`config.mk`:
```
export PLATFORM = asap7
export DESIGN_NAME = neuron_accumulator_flat
export DESIGN_NICKNAME = d
export VERILOG_FILES = /design/src/rtl/neuron_accumulator_if.sv /design/src/rtl/neuron_accumulator.sv /design/src/flat_wrapper.sv
export SDC_FILE = /design/constraint.sdc
export NUM_CORES = 1
export LEC_CHECK = 0
export ABC_AREA = 0
export BUFFER_PORTS_ARGS = -buffer_cell BUFx3_ASAP7_75t_R
export CAP_MARGIN = 40
export CORE_UTILIZATION = 60
export CORNER = BC
export CTS_CLUSTER_SIZE = 8
export DETAILED_ROUTE_END_ITERATION = 8
export PLACE_DENSITY = 0.85
export SYNTH_ARGS = -nofsm -noshare
export SYNTH_HDL_FRONTEND = slang
export SYNTH_SLANG_ARGS = --single-unit
```
`constraint.sdc`:
```
# times in ps, capacitances in fF
create_clock -name clk -period 1630 [get_ports clk]
set_clock_uncertainty 5 [all_clocks]
set_input_delay 81.5 -clock clk [delete_from_list [all_inputs] [get_ports clk]]
set_output_delay 81.5 -clock clk [all_outputs]
set_load 3 [all_outputs]
```
`src/rtl/neuron_accumulator_if.sv`:
```
// Shared fixed-point defaults and the job/stream/result bundle of the neuron
// accumulator. The master drives jobs and pairs; the slave is the accumulator.
package definitions;
  localparam int Q_INT         = 8;
  localparam int Q_FRAC        = 8;
  localparam int ACT_MASK_SIZE = 4;
endpackage

interface neuron_accumulator_if #(
  parameter int Q_SIZE        = definitions::Q_INT + definitions::Q_FRAC,
  parameter int LEN_WIDTH     = 8,
  parameter int ACT_MASK_SIZE = definitions::ACT_MASK_SIZE
);
  // Job request, sampled when start is accepted
  logic                     start;
  logic [LEN_WIDTH-1:0]     len;
  logic [Q_SIZE-1:0]        bias;
  logic [ACT_MASK_SIZE-1:0] mask_in;
  logic                     bypass_in;
  logic                     busy;

  // Weight/input stream
  logic                     in_valid;
  logic                     in_ready;
  logic [Q_SIZE-1:0]        w;
  logic [Q_SIZE-1:0]        a;

  // Result towards the activation stage
  logic                     out_valid;
  logic                     out_ready;
  logic [Q_SIZE-1:0]        x;
  logic [ACT_MASK_SIZE-1:0] mask;
  logic                     act_bypass;

  modport master (
    output start, len, bias, mask_in, bypass_in, in_valid, w, a, out_ready,
    input  busy, in_ready, out_valid, x, mask, act_bypass
  );

  modport slave (
    input  start, len, bias, mask_in, bypass_in, in_valid, w, a, out_ready,
    output busy, in_ready, out_valid, x, mask, act_bypass
  );
endinterface

```
`src/rtl/neuron_accumulator.sv`:
```
// One-neuron fixed-point MAC: x = sat(floor((bias<<Q_FRAC + sum w*a) >> Q_FRAC)),
// delivered with the neuron's LUT mask and bypass flag over a valid/ready port.
module neuron_accumulator #(
  parameter  int Q_INT         = definitions::Q_INT,
  parameter  int Q_FRAC        = definitions::Q_FRAC,
  parameter  int ACT_MASK_SIZE = definitions::ACT_MASK_SIZE,
  parameter  int LEN_WIDTH     = 8,
  localparam int Q_SIZE        = Q_INT + Q_FRAC,
  localparam int ACC_W         = 2 * Q_SIZE + LEN_WIDTH
) (
  input logic                  clk,
  input logic                  rst_n,
  neuron_accumulator_if.slave  bus
);

  typedef enum logic [1:0] {IDLE, ACCUM, FINISH, DONE} state_e;

  // Largest/smallest representable Q_INT.Q_FRAC values, widened to ACC_W
  localparam logic signed [ACC_W-1:0] SAT_MAX =
    {{(ACC_W - Q_SIZE + 1){1'b0}}, {(Q_SIZE - 1){1'b1}}};
  localparam logic signed [ACC_W-1:0] SAT_MIN = ~SAT_MAX;

  state_e                   state_q, state_d;
  logic signed [ACC_W-1:0]  acc_q, acc_d;
  logic [LEN_WIDTH-1:0]     cnt_q, cnt_d;
  logic [Q_SIZE-1:0]        x_q, x_d;
  logic [ACT_MASK_SIZE-1:0] mask_q, mask_d;
  logic                     bypass_q, bypass_d;
  logic                     out_valid_q, out_valid_d;
  logic                     in_ready_q, in_ready_d;
  logic                     busy_q, busy_d;

  logic signed [2*Q_SIZE-1:0] prod;
  logic signed [ACC_W-1:0]    prod_ext;
  logic signed [ACC_W-1:0]    bias_ext;
  logic signed [ACC_W-1:0]    shifted;

  always_comb begin
    // NOTE: every always_comb target gets a default first so no path leaves it
    // unassigned; that is what keeps this block from inferring latches.
    state_d     = state_q;
    acc_d       = acc_q;
    cnt_d       = cnt_q;
    x_d         = x_q;
    mask_d      = mask_q;
    bypass_d    = bypass_q;
    out_valid_d = out_valid_q;

    prod     = $signed({{Q_SIZE{bus.w[Q_SIZE-1]}}, bus.w}) *
               $signed({{Q_SIZE{bus.a[Q_SIZE-1]}}, bus.a});
    prod_ext = {{LEN_WIDTH{prod[2*Q_SIZE-1]}}, prod};
    bias_ext = {{(ACC_W - Q_SIZE - Q_FRAC){bus.bias[Q_SIZE-1]}}, bus.bias, {Q_FRAC{1'b0}}};
    // Arithmetic shift of a two's-complement value rounds toward -infinity
    shifted  = acc_q >>> Q_FRAC;

    unique case (state_q)
      IDLE: begin
        if (bus.start) begin
          acc_d    = bias_ext;
          cnt_d    = bus.len;
          mask_d   = bus.mask_in;
          bypass_d = bus.bypass_in;
          state_d  = (bus.len != '0) ? ACCUM : FINISH;
        end
      end
      ACCUM: begin
        if (bus.in_valid && in_ready_q) begin
          acc_d = acc_q + prod_ext;
          cnt_d = cnt_q - LEN_WIDTH'(1);
          if (cnt_q == LEN_WIDTH'(1)) state_d = FINISH;
        end
      end
      FINISH: begin
        if (shifted > SAT_MAX)      x_d = SAT_MAX[Q_SIZE-1:0];
        else if (shifted < SAT_MIN) x_d = SAT_MIN[Q_SIZE-1:0];
        else                        x_d = shifted[Q_SIZE-1:0];
        out_valid_d = 1'b1;
        state_d     = DONE;
      end
      DONE: begin
        if (bus.out_ready) begin
          out_valid_d = 1'b0;
          state_d     = IDLE;
        end
      end
      default: state_d = IDLE;
    endcase

    // Handshake/status outputs are decoded from the next state so they are
    // plain flops aligned with the state register.
    in_ready_d = (state_d == ACCUM);
    busy_d     = (state_d != IDLE);
  end

  // NOTE: state uses non-blocking assignments so every flop samples the
  // pre-edge values of the others, independent of statement order.
  always_ff @(posedge clk or negedge rst_n) begin
    if (!rst_n) begin
      state_q     <= IDLE;
      acc_q       <= '0;
      cnt_q       <= '0;
      x_q         <= '0;
      mask_q      <= '0;
      bypass_q    <= 1'b0;
      out_valid_q <= 1'b0;
      in_ready_q  <= 1'b0;
      busy_q      <= 1'b0;
    end else begin
      state_q     <= state_d;
      acc_q       <= acc_d;
      cnt_q       <= cnt_d;
      x_q         <= x_d;
      mask_q      <= mask_d;
      bypass_q    <= bypass_d;
      out_valid_q <= out_valid_d;
      in_ready_q  <= in_ready_d;
      busy_q      <= busy_d;
    end
  end

  assign bus.x          = x_q;
  assign bus.mask       = mask_q;
  assign bus.act_bypass = bypass_q;
  assign bus.out_valid  = out_valid_q;
  assign bus.in_ready   = in_ready_q;
  assign bus.busy       = busy_q;

endmodule

```
`src/flat_wrapper.sv`:
```
// flat-port wrapper written by rule: the top's interface ports become plain ports
module neuron_accumulator_flat 
#(
  parameter  int Q_INT         = definitions::Q_INT,
  parameter  int Q_FRAC        = definitions::Q_FRAC,
  parameter  int ACT_MASK_SIZE = definitions::ACT_MASK_SIZE,
  parameter  int LEN_WIDTH     = 8,
  localparam int Q_SIZE        = Q_INT + Q_FRAC,
  localparam int ACC_W         = 2 * Q_SIZE + LEN_WIDTH
)
  (clk, rst_n, bus_start, bus_len, bus_bias, bus_mask_in, bus_bypass_in, bus_in_valid, bus_w, bus_a, bus_out_ready, bus_busy, bus_in_ready, bus_out_valid, bus_x, bus_mask, bus_act_bypass);
  neuron_accumulator_if #(.Q_SIZE((Q_INT + Q_FRAC)), .LEN_WIDTH(LEN_WIDTH), .ACT_MASK_SIZE(ACT_MASK_SIZE)) bus_i ();
  input logic clk;
  input logic rst_n;
  input wire logic [$bits(bus_i.start)-1:0] bus_start;
  input wire logic [$bits(bus_i.len)-1:0] bus_len;
  input wire logic [$bits(bus_i.bias)-1:0] bus_bias;
  input wire logic [$bits(bus_i.mask_in)-1:0] bus_mask_in;
  input wire logic [$bits(bus_i.bypass_in)-1:0] bus_bypass_in;
  input wire logic [$bits(bus_i.in_valid)-1:0] bus_in_valid;
  input wire logic [$bits(bus_i.w)-1:0] bus_w;
  input wire logic [$bits(bus_i.a)-1:0] bus_a;
  input wire logic [$bits(bus_i.out_ready)-1:0] bus_out_ready;
  output wire logic [$bits(bus_i.busy)-1:0] bus_busy;
  output wire logic [$bits(bus_i.in_ready)-1:0] bus_in_ready;
  output wire logic [$bits(bus_i.out_valid)-1:0] bus_out_valid;
  output wire logic [$bits(bus_i.x)-1:0] bus_x;
  output wire logic [$bits(bus_i.mask)-1:0] bus_mask;
  output wire logic [$bits(bus_i.act_bypass)-1:0] bus_act_bypass;
  assign bus_i.start = bus_start;
  assign bus_i.len = bus_len;
  assign bus_i.bias = bus_bias;
  assign bus_i.mask_in = bus_mask_in;
  assign bus_i.bypass_in = bus_bypass_in;
  assign bus_i.in_valid = bus_in_valid;
  assign bus_i.w = bus_w;
  assign bus_i.a = bus_a;
  assign bus_i.out_ready = bus_out_ready;
  assign bus_busy = bus_i.busy;
  assign bus_in_ready = bus_i.in_ready;
  assign bus_out_valid = bus_i.out_valid;
  assign bus_x = bus_i.x;
  assign bus_mask = bus_i.mask;
  assign bus_act_bypass = bus_i.act_bypass;
  neuron_accumulator #(.Q_INT(Q_INT), .Q_FRAC(Q_FRAC), .ACT_MASK_SIZE(ACT_MASK_SIZE), .LEN_WIDTH(LEN_WIDTH)) u_core (.clk(clk), .rst_n(rst_n), .bus(bus_i));
endmodule
```
# After elaboration in Yosys (flattened, before gate mapping)
# Index checks and enable logic that the tools add are counted.
[op_classes] addsub=2 n_mul=1 order_cmp=2 n_eq_ne=8 muxes=16 n_reduce_logical=9
[ops] op="2-to-1 mux 40 bit" count=2
[ops] op="case mux 40 bit (2 select lines)" count=1
[ops] op="adder 40 x 32 -> 40 bit" count=1
[ops] op="greater-than comparator 32 x 16 -> 1 bit, second input constant" count=1
[ops] op="less-than comparator 32 x 16 -> 1 bit, second input constant" count=1
[ops] op="multiplier 16 x 16 -> 32 bit" count=1
[ops] op="2-to-1 mux 16 bit" count=2
[ops] op="2-to-1 mux 8 bit" count=2
[ops] op="case mux 8 bit (2 select lines)" count=1
[ops] op="2-to-1 mux 2 bit" count=5
[ops] op="== test 8 x 1 -> 1 bit, second input constant" count=1
[ops] op="case mux 2 bit (4 select lines)" count=1
[ops] op="nonzero test 8 bit" count=1
[ops] op="subtractor 8 x 1 -> 8 bit, second input constant" count=1
[ops] op="nonzero test 2 bit" count=3
[ops] op="== test 2 x 1 -> 1 bit, second input constant" count=2
[ops] op="== test 2 bit, second input constant" count=2
[ops] op="!= test 2 bit, second input constant" count=2
[ops] op="AND reduction 2 bit" count=2
[ops] op="AND reduction 3 bit" count=1
[ops] op="zero test 2 bit" count=1
[ops] op="!= test 2 x 1 -> 1 bit, second input constant" count=1
[ops] op="case mux 1 bit (2 select lines)" count=1
[ops] op="logical AND 1 bit" count=1
[ops] op="2-to-1 mux 1 bit" count=1
[word_totals] reg_bits=74 output_inout_bits=24 wordCells=47

# Depth between registers and ports, before layout
# Gate-level depths: netlist of run 1.
[logic_depth] ltp_word=5 depth_mapped=26 mapped_depth_nobuf=25

# Worst setup path before layout of run 1
# OpenSTA, ideal clock, no wires.
[synth_timing] path_type="input to register" startpoint="input port bus_a[2]" endpoint="register u_core.acc_q[38]" arrival_ps=792.0 required_ps=1610.3 setup_slack_ps=818.3 stages=26 cell_sequence="BUFx2 XNOR2x2 XNOR2x2 AND2x2 AO21x1 AO32x1 AND2x2 FAx1 NAND2x1 AOI211x1 OR2x2 NOR2x1 FAx1 INVx1 FAx1 XOR2x2 NAND2x1 OA21x2 MAJx2 INVx1 MAJx2 AO31x2 AO32x1 XNOR2x1 AO21x1 OA21x2"
[synth_via] elab_chain_len=4
[synth_lines] item="start, declared" line_no="flat_wrapper.sv:22" source="input wire logic [$bits(bus_i.a)-1:0] bus_a;"
[synth_lines] item="multiplier 16 x 16 -> 32 bit" line_no="neuron_accumulator.sv:49" source="prod = $signed({{Q_SIZE{bus.w[Q_SIZE-1]}}, bus.w}) *"
[synth_lines] item="adder 40 x 32 -> 40 bit" line_no="neuron_accumulator.sv:68" source="acc_d = acc_q + prod_ext;"
[synth_lines] item="2-to-1 mux 40 bit" line_no="neuron_accumulator.sv:67" source="if (bus.in_valid && in_ready_q) begin"
[synth_lines] item="case mux 40 bit (2 select lines)" line_no="neuron_accumulator.sv:56" source="unique case (state_q)"
[synth_lines] item="end signal, assigned" line_no="neuron_accumulator.sv:100" source="acc_q <= '0;"
[synth_lines] item="end signal, assigned" line_no="neuron_accumulator.sv:110" source="acc_q <= acc_d;"
[synth_lines] item="end, declared" line_no="neuron_accumulator.sv:24" source="logic signed [ACC_W-1:0] acc_q, acc_d;"
# Every way passes these cells. The select of a mux whose other input is x is not followed.
# A chain may end at the register's enable or synchronous reset.

# Worst setup path after layout of run 1
[layout_timing] startpoint="input port bus_a[1]" endpoint="register u_core.acc_q[38]"
# Same word-level chain as after synthesis.

==> metrics.cfg, run 1 <==
[clock_network]
cts-resized-gates=0
post-cts-setup-buffer-count=0
htreeDepth=3
cts_tree=done
root_buffer=BUFx4
clk_latency_ps=49
cts_buffers=9
clk_transition_reported_paths_ps=11
cts_num_sinks=74
hold_buffers=0
cts_max_path_buffers=2

[synth]
synth-seq-area-share_pct=12.2
ys.flop_type=DFFASRHQNx1
synth_cell_types=45
syn_area_per_cell_um2=0.115
async_flop_share_pct=100
synth_top_area_share_pct=26.5
synth.area.top_cells=FAx1 26%, DFFASRHQNx1 12%, INVx1 9.9%
synth_area_leader_cell=FAx1
syn_inst=1988
yosys.cell_count.top_type=INVx1
yosys-top-cells-count=517 x INVx1, 297 x FAx1, 230 x AND2x2
ys_ff_latch=74
yosys_warnings=1
syn_area_um2=229

[layout]
diodes=0
drive_gt1_share_pct=32.7
fillCellCount=1881
multi_input_area_um2=171
area.sequential_um2=28.1
syn2layout_area_growth_pct=5.13
nNetsFinal=2436

[setup_path]
reg2reg_slack_ps=983
reg2reg_to=u_core.acc_q[38]
worstReg2RegStart=u_core.acc_q[6]
worstSetupPathType=in -> reg
cp_slowest_cell=FAx1
cp-start-kind=input port
reg2reg_depth=23
worstPathRequired_ps=1657
cp_num_buf_inv=3
critPathTopFamily=adder cells
critical_path.max_stage_delay_ps=161
end_kind=flip-flop
cp.arrival_ps=882
crit_fanout=22
path_common_cell=FAx1

[floorplanning]
fp.coreArea_um2=379
ios=90
die_w_um=21.5
die_area_um2=464
initial_core_util_pct=60.5
die_h_um=21.5
std_cell_rows=72

[timing]
tightest_slew_ps=195
setup_violations=0
setup_tns_ps=0
min_period_over_period_pct=52.4
maxSlewViolCount=0
slew_headroom_pct=39.2
fmax_mhz=1170
layout_min_cycle_time_ps=855
rsz0062_at_grt=false
hold_viol=0

[route]
drt_iter0_markers=417
antenna_left=0
drcViolationCount=0
wl_per_cell_um=1.96
dr.pass1.iters=4
vias=15600
totalWireLength_mm=4.36
vias_per_cell=7.02

[worst_hold_path]
hold_path.class=in -> async

[global_route]
grt_use_total_pct=12.0
grt_pass1_wl_mm=7.37
grt_overflow_total=0
grt_start_max_net_pins=47
grt_pass1_vias=15200

[place]
portBuffers=89
gp_congestion=0.601
hpwl_mm=3.78

[flow_run]
cap_violations=0

[outcome]
status=complete, no violations

worst max-delay path by stage:
stage	from	to	slack (ps)	cells past startpoint
finish	bus_a[1]	u_core.acc_q[38]	775	26
global route	bus_a[1]	u_core.acc_q[38]	746	26
floorplan	bus_a[2]	u_core.acc_q[38]	818	26
global placement	bus_a[1]	u_core.acc_q[38]	750	26
detailed placement	bus_a[1]	u_core.acc_q[38]	733	26
CTS	bus_a[1]	u_core.acc_q[38]	781	26
metrics by stage:
stage | utilization, % | setup slack [ps] | hold slack [ps] | std cells | area, um^2
final | 63.6 | 775 | 33.5 | 2222 | 241
after global routing | 63.6 | 746 | 34.1 | 2222 | 241
after CTS | 63.6 | 781 | 33.5 | 2222 | 241
after detailed placement | 62.9 | 733 | 33.3 | 2206 | 238
after global placement | 62.6 | 750 | 33.0 | 2202 | 237
after floorplan | - | 818 | 31.9 | 2061 | 232
registers in the layout (all words and copies together) (netlist names):
signal,count
u_core.bus.busy,1
u_core.bus.mask,4
u_core.bus.x,16
u_core.bus.act_bypass,1
u_core.bus.out_valid,1
u_core.state_q,2
u_core.acc_q,40
u_core.cnt_q,8
u_core.bus.in_ready,1
routing by layer:
layer  global-route usage, %  vias to the layer above  share of wire [%]  routed length (um)
M1                         -                     5378                  -                   -
M3                      25.4                     1200                 52                2280
M4                      2.27                       71                 13                 588
M5                      1.22                        0                1.3                  56
M6                         0                        0                  0                   0
M2                      29.3                     8946                 33                1430
M7                         0                        -                  0                   0
logic make-up after synthesis:
family / share of synthesized area [%]
AOI/OAI and AO/OA: 13.4
xor gates and xnor gates: 12.6
adders and majority gates: 28.7
buffers and inverters: 13.0
DFF: 12.2
other: 0.0191
and+or+nand+nor: 20.0
placed cells by master (no fill, tap or decap), types with 11 or more instances in the layout:
master         n
XNOR2x2      109
AO21x1        89
INVx1        517
OR3x1         14
OA211x2       28
AND4x1        11
AO32x1        11
NAND2x1       92
XOR2x2        58
AOI21x1       29
MAJx2         39
OA21x2        33
AND2x2       230
OR2x2         50
FAx1         297
DFFASRHQNx1   74
TIEHIx1       74
NOR2x1        57
BUFx3         91
OAI21x1       41
AND3x1        34
cell type report:
class	instances	share of cell area [%]
Timing Repair Buffer	95	3.76
Multi-Input combinational cell	1302	71.1
Clock buffer	10	0.793
Sequential cell	74	11.6
Clock inverter	6	0.200
Inverter	517	9.39
Tie cell	74	1.34
Tap cell	144	1.74
worst reg2reg max path: cells and delay by family (launching register included):
family                     cells  stage delay, ps
and+or+nand+nor                4              87
buffers and inverters          3              52
adders and majority gates      5             220
AOI/OAI and AO/OA             10             220
xor gates and xnor gates       1              10
DFF                            1              38
Power of run 1 is not shown: default switching activity piles up to over one toggle a cycle in this logic, so the estimate is an artifact.
==> inputs of run 2 (changes only) <==
- ABC_AREA: 0 -> 1
- CORE_UTILIZATION: 60 -> 58
- PLACE_DENSITY: 0.85 -> 0.86
- clock period: 1630 -> 747 ps (I/O delays scaled with it)
==> run 2 against run 1 <==
Compared with the run above: utilization is 1.4 points lower; synthesized area up 0.31%; final cell count is 5.4% higher; setup slack worse by 660 ps; final area rose by 1.1%; first-iteration DRC count is 9.4% lower; critical path depth shrank 2; flip-flop and latch count is the same.
==> metrics.cfg, run 2 <==
[outcome]
status=complete, no violations  ; unchanged

[route]
antenna_left=0  ; unchanged
dr.pass1.iters=4  ; unchanged
wl_m4_um=533  ; was 588 um
wl_per_cell_um=1.91  ; was 1.96 um
vias_per_cell=6.83  ; was 7.02
m2_length_mm=1.48  ; was 1.43 mm
vias=16000  ; was 15.6k
drt_iter0_markers=378  ; was 417
route.m3.wl_mm=2.37  ; was 2.28 mm
drcViolationCount=0  ; unchanged
totalWireLength_mm=4.48  ; was 4.36 mm

[floorplanning]
initial_core_util_pct=58.7  ; was 60.5%
die_area_um2=480  ; was 464 um^2
ios=90  ; unchanged
die_h_um=21.9  ; was 21.5 um
die_w_um=21.9  ; was 21.5 um
std_cell_rows=73  ; was 72
fp.coreArea_um2=392  ; was 379 um^2

[synth]
synth_cell_types=39  ; was 45
syn_area_per_cell_um2=0.111  ; was 0.115 um^2
synth_top_area_share_pct=26.4  ; was 26.5%
syn_area_um2=230  ; was 229 um^2
synth-seq-area-share_pct=12.2  ; about the same
syn_inst=2064  ; was 1988
ys.flop_type=DFFASRHQNx1  ; unchanged
ys_ff_latch=74  ; unchanged
synth.area.top_cells=FAx1 26%, DFFASRHQNx1 12%, INVx1 11%  ; was FAx1 26%, DFFASRHQNx1 12%, INVx1 9.9%
yosys-top-cells-count=577 x INVx1, 297 x FAx1, 255 x AND2x2  ; was 517 x INVx1, 297 x FAx1, 230 x AND2x2
async_flop_share_pct=100  ; unchanged
yosys_warnings=1  ; unchanged
yosys.cell_count.top_type=INVx1  ; unchanged
synth_area_leader_cell=FAx1  ; unchanged

[place]
hpwl_mm=3.92  ; was 3.78 mm
gp_congestion=0.623  ; was 0.601
portBuffers=89  ; unchanged

[setup_path]
end_kind=flip-flop  ; unchanged
cp.arrival_ps=662  ; was 882 ps
cp-start-kind=input port  ; unchanged
crit_fanout=21  ; was 22
worstPathRequired_ps=773  ; was 1657 ps
worstSetupPathType=in -> reg  ; unchanged

[layout]
fillCellCount=1946  ; was 1881
nNetsFinal=2553  ; was 2436
syn2layout_area_growth_pct=5.98  ; was 5.13%
final_cell_mix=577 x INVx1, 297 x FAx1, 255 x AND2x2, 135 x NAND2x1, 134 x XOR2x2  ; was 517 x INVx1, 297 x FAx1, 230 x AND2x2, 109 x XNOR2x2, 92 x NAND2x1
layout_commonest_cell=INVx1  ; unchanged
drive_gt1_share_pct=27.1  ; was 32.7%
diodes=0  ; unchanged
regMostFlops=u_core.acc_q  ; unchanged
largest_reg_flops=40  ; unchanged

[global_route]
grt_use_total_pct=11.9  ; was 12.0%
grt_pass1_wl_mm=7.62  ; was 7.37 mm
grt_start_max_net_pins=57  ; was 47
grt_overflow_total=0  ; unchanged
grt_pass1_vias=16000  ; was 15.2k

[clock_network]
cts_max_path_buffers=2  ; unchanged
post-cts-setup-buffer-count=0  ; unchanged
cts_tree=done  ; unchanged
clk_latency_ps=48  ; was 49 ps
htreeDepth=3  ; unchanged
cts-resized-gates=0  ; unchanged
clk_transition_reported_paths_ps=19  ; was 11 ps
cts_num_sinks=74  ; unchanged
cts_buffers=9  ; unchanged
root_buffer=BUFx4  ; unchanged

[timing]
maxSlewViolCount=0  ; unchanged
setup_tns_ps=0  ; unchanged
setup_violations=0  ; unchanged
layout_min_cycle_time_ps=636
slew_headroom_pct=51.9  ; was 39.2%
hold_viol=0  ; unchanged
fmax_mhz=1570
rsz0062_at_grt=false  ; unchanged
min_period_over_period_pct=85.1
tightest_slew_ps=154  ; was 195 ps

[worst_hold_path]
hold_path.class=in -> async  ; unchanged

[flow_run]
cap_violations=0  ; unchanged

-- run 2: path summary, 6_finish.rpt --
kind | start | to | slack, ps | cells past startpoint
max | bus_w[15] | u_core.acc_q[38] | 111 | 24
min | rst_n | u_core.state_q[1] | 2 | 3
max reg2reg | u_core.acc_q[3] | u_core.acc_q[32] | 146 | 27
min reg2reg | u_core.cnt_q[6] | u_core.cnt_q[6] | 40 | 1
max in group asynchronous | rst_n | u_core.acc_q[36] | 703 | 3
min in group clk | bus_mask_in[1] | u_core.bus.mask[1] | 7 | 3
-- run 2: layout make-up --
cell class,count,area [um^2],area share (%)
tap,146,4.26,1.75
clock inverter,5,0.437,0.180
clock buffer,11,1.22,0.503
multi-input combinational,1338,171,70.1
inverter,579,25.4,10.4
tie,74,3.24,1.33
timing repair buffer,114,10.2,4.17
sequential,74,28.1,11.5
-- run 2: what timing repair did --
action                                  in CTS  in global routing
hold endpoints to repair                    31                  0
hold buffers                                15                  0
endpoints found under the setup margin       0                  0
-- run 2: per-layer routing --
layer,global-route usage [%],vias up,share of wire [%]
M7,0,-,0
M6,0,0,0
M5,1.65,4,2.0
M4,1.53,94,12
M3,25.7,1212,53
M2,28.5,9080,33
M1,-,5599,-
-- run 2: cells by family (layout without fill, tap and decap cells) --
logic type,count (synthesis),after routing,synth area share [%]
buf+inv,651,709,13.4
xor+xnor,153,153,10.7
fa+ha+maj,302,302,26.7
other cells,1,74,0.0190
simple gates,578,578,22.7
flops,74,74,12.2
compound gates,305,305,14.3
-- run 2: worst max-delay path, cell delays in order --
cell	delay, ps
BUFx3	24
AND2x2	25
XNOR2x2	27
AND2x2	15
AO21x1	33
INVx1	19
FAx1	51
INVx1	40
FAx1	61
FAx1	40
INVx1	15
FAx1	30
INVx1	14
FAx1	54
XOR2x2	39
AND2x2	19
AND2x2	17
AO21x1	16
AOI21x1	9
INVx1	12
AND2x4	17
OA21x2	16
OAI21x1	8
AOI21x1	12
-- run 2: stage by stage --
step           hold slack [ps]  cells  util [%]  worst slack (ps)  cell area, um^2
2_1_floorplan             15.4   2137         -              32.7              233
3_3_place_gp              37.2   2308      61.3              81.3              240
3_5_place_dp              35.9   2310      61.5              65.2              241
4_1_cts                   3.62   2341      62.2               113              244
5_1_grt                   2.22   2341      62.2              90.4              244
6_report                  1.91   2341      62.2               111              244
Power of run 2 is left out for the same reason.
==> inputs of run 3 (changes only) <==
- CELL_PAD_IN_SITES_DETAIL_PLACEMENT: not set -> 1
- CELL_PAD_IN_SITES_GLOBAL_PLACEMENT: not set -> 2
- CORE_UTILIZATION: 58 -> 37
==> run 3 against run 2 <==
Compared with the run above: die area rose by 51%; first-iteration DRC count fell by 17%; worst hold slack improved by 1.3 ps; count of clock-buffer cells in the layout did not move; maximum frequency fell by 0.34%; utilization fell by 23 points; setup slack got worse by 2.2 ps; critical path depth did not move; final cell count rose by 1.2%; sequential share of layout area barely moved; critical path type unchanged; critical endpoint unchanged.
==> metrics.cfg, run 3 (synthesis gave the netlist of run 2 again) <==
[timing]
slew_headroom_pct=52.1  ; was 51.9%
hold_viol=0  ; unchanged
layout_min_cycle_time_ps=638  ; was 636 ps
maxSlewViolCount=0  ; unchanged
min_period_over_period_pct=85.4  ; was 85.1%
fmax_mhz=1570  ; about the same
tightest_slew_ps=153  ; was 154 ps
setup_tns_ps=0  ; unchanged
setup_violations=0  ; unchanged
rsz0062_at_grt=false  ; unchanged

[route]
dr.pass1.iters=6  ; was 4
route.m3.wl_mm=2.60  ; was 2.37 mm
totalWireLength_mm=5.10  ; was 4.48 mm
drt_iter0_markers=314  ; was 378
antenna_left=0  ; unchanged
m2_length_mm=2.15  ; was 1.48 mm
vias_per_cell=6.60  ; was 6.83
vias=15600  ; was 16.0k
wl_m4_um=275  ; was 533 um
drcViolationCount=0  ; unchanged
wl_per_cell_um=2.15  ; was 1.91 um

[floorplanning]
std_cell_rows=92  ; was 73
die_w_um=26.9  ; was 21.9 um
ios=90  ; unchanged
die_h_um=26.9  ; was 21.9 um
initial_core_util_pct=37.2  ; was 58.7%
fp.coreArea_um2=618  ; was 392 um^2
die_area_um2=725  ; was 480 um^2

[setup_path]
worstPathRequired_ps=768  ; was 773 ps
cp-start-kind=input port  ; unchanged
worstSetupPathType=in -> reg  ; unchanged
crit_fanout=21  ; unchanged
cp.arrival_ps=658  ; was 662 ps
end_kind=flip-flop  ; unchanged

[global_route]
grt_overflow_total=0  ; unchanged
grt_pass1_vias=16200  ; was 16.0k
grt_start_max_net_pins=49  ; was 57
grt_pass1_wl_mm=8.43  ; was 7.62 mm
grt_use_total_pct=8.84  ; was 11.9%

[clock_network]
cts_max_path_buffers=2  ; unchanged
root_buffer=BUFx8  ; was BUFx4
cts_tree=done  ; unchanged
cts_buffers=9  ; unchanged
htreeDepth=3  ; unchanged
cts_num_sinks=74  ; unchanged
clk_latency_ps=43  ; was 48 ps
cts-resized-gates=0  ; unchanged
clk_transition_reported_paths_ps=14  ; was 19 ps

[layout]
layout_commonest_cell=INVx1  ; unchanged
final_cell_mix=577 x INVx1, 297 x FAx1, 255 x AND2x2, 135 x NAND2x1, 134 x XOR2x2  ; unchanged
nNetsFinal=2543  ; was 2553
regMostFlops=u_core.acc_q  ; unchanged
fillCellCount=4073  ; was 1946
syn2layout_area_growth_pct=6.41  ; was 5.98%
largest_reg_flops=40  ; unchanged
drive_gt1_share_pct=26.7  ; was 27.1%
diodes=0  ; unchanged

[outcome]
status=complete, no violations  ; unchanged

[worst_hold_path]
hold_path.class=in -> reg  ; was in -> async

[place]
gp_congestion=0.586  ; was 0.623
hpwl_mm=4.51  ; was 3.92 mm
portBuffers=89  ; unchanged

[flow_run]
cap_violations=0  ; unchanged

-- run 3: worst paths after layout --
kind                                  from               end  slack (ps)  cells after the start
setup / recovery                 bus_w[15]  u_core.acc_q[38]         109                     24
hold / removal                 bus_bias[1]   u_core.acc_q[9]           3                      3
setup reg to reg           u_core.acc_q[3]  u_core.acc_q[36]         146                     27
hold reg to reg            u_core.cnt_q[3]   u_core.cnt_q[3]          38                      1
max in group asynchronous            rst_n  u_core.acc_q[23]         663                      3
min in group asynchronous            rst_n   u_core.cnt_q[5]           5                      2
-- run 3: timing repair --
item / 4_1_cts / 5_1_grt
setup buffers: 0 / 0
hold buffers: 3 / 2
endpoints found under the hold margin: 28 / 2
-- run 3: per-stage QoR --
step | utilization [%] | cells | hold slack, ps | worst slack [ps] | area [um^2]
global route | 39.6 | 2369 | 0.536 | 82.8 | 245
CTS | 39.5 | 2367 | 0.574 | 111 | 244
detailed placement | 39.1 | 2348 | 38.2 | 66.7 | 242
floorplan | - | 2137 | 15.4 | 32.7 | 233
finish | 39.6 | 2369 | 3.20 | 109 | 245
global placement | 39.0 | 2346 | 37.4 | 74.7 | 241
-- run 3: layout make-up --
class / count / area, um^2 / area share (%)
Clock buffer: 11 / 1.82 / 0.745
Clock inverter: 5 / 0.467 / 0.191
Inverter: 579 / 25.4 / 10.4
Multi-Input combinational cell: 1338 / 171 / 69.9
Sequential cell: 74 / 28.1 / 11.5
Tap cell: 184 / 5.37 / 2.19
Tie cell: 74 / 3.24 / 1.32
Timing Repair Buffer: 104 / 9.43 / 3.86
-- run 3: worst max-delay path: stages --
cell     delay, ps
BUFx3           24
AND2x2          25
XNOR2x2         27
AND2x2          15
AO21x1          32
INVx1           19
FAx1            53
INVx1           40
FAx1            62
FAx1            40
INVx1           16
FAx1            31
INVx1           14
FAx1            52
XOR2x2          39
AND2x2          19
AND2x2          17
AO21x1          16
AOI21x1          9
INVx1           11
AND2x4          16
OA21x2          16
OAI21x1          8
AOI21x1         11
-- run 3: per-layer routing --
layer	track usage, %	vias to the layer above	part of all wire [%]
M2	22.4	9374	42
M3	18.5	603	51
M5	1.06	0	1.4
M7	0	-	0
M1	-	5575	-
M4	0.904	72	5.4
M6	0	0	0
Power of run 3 is left out for the same reason.
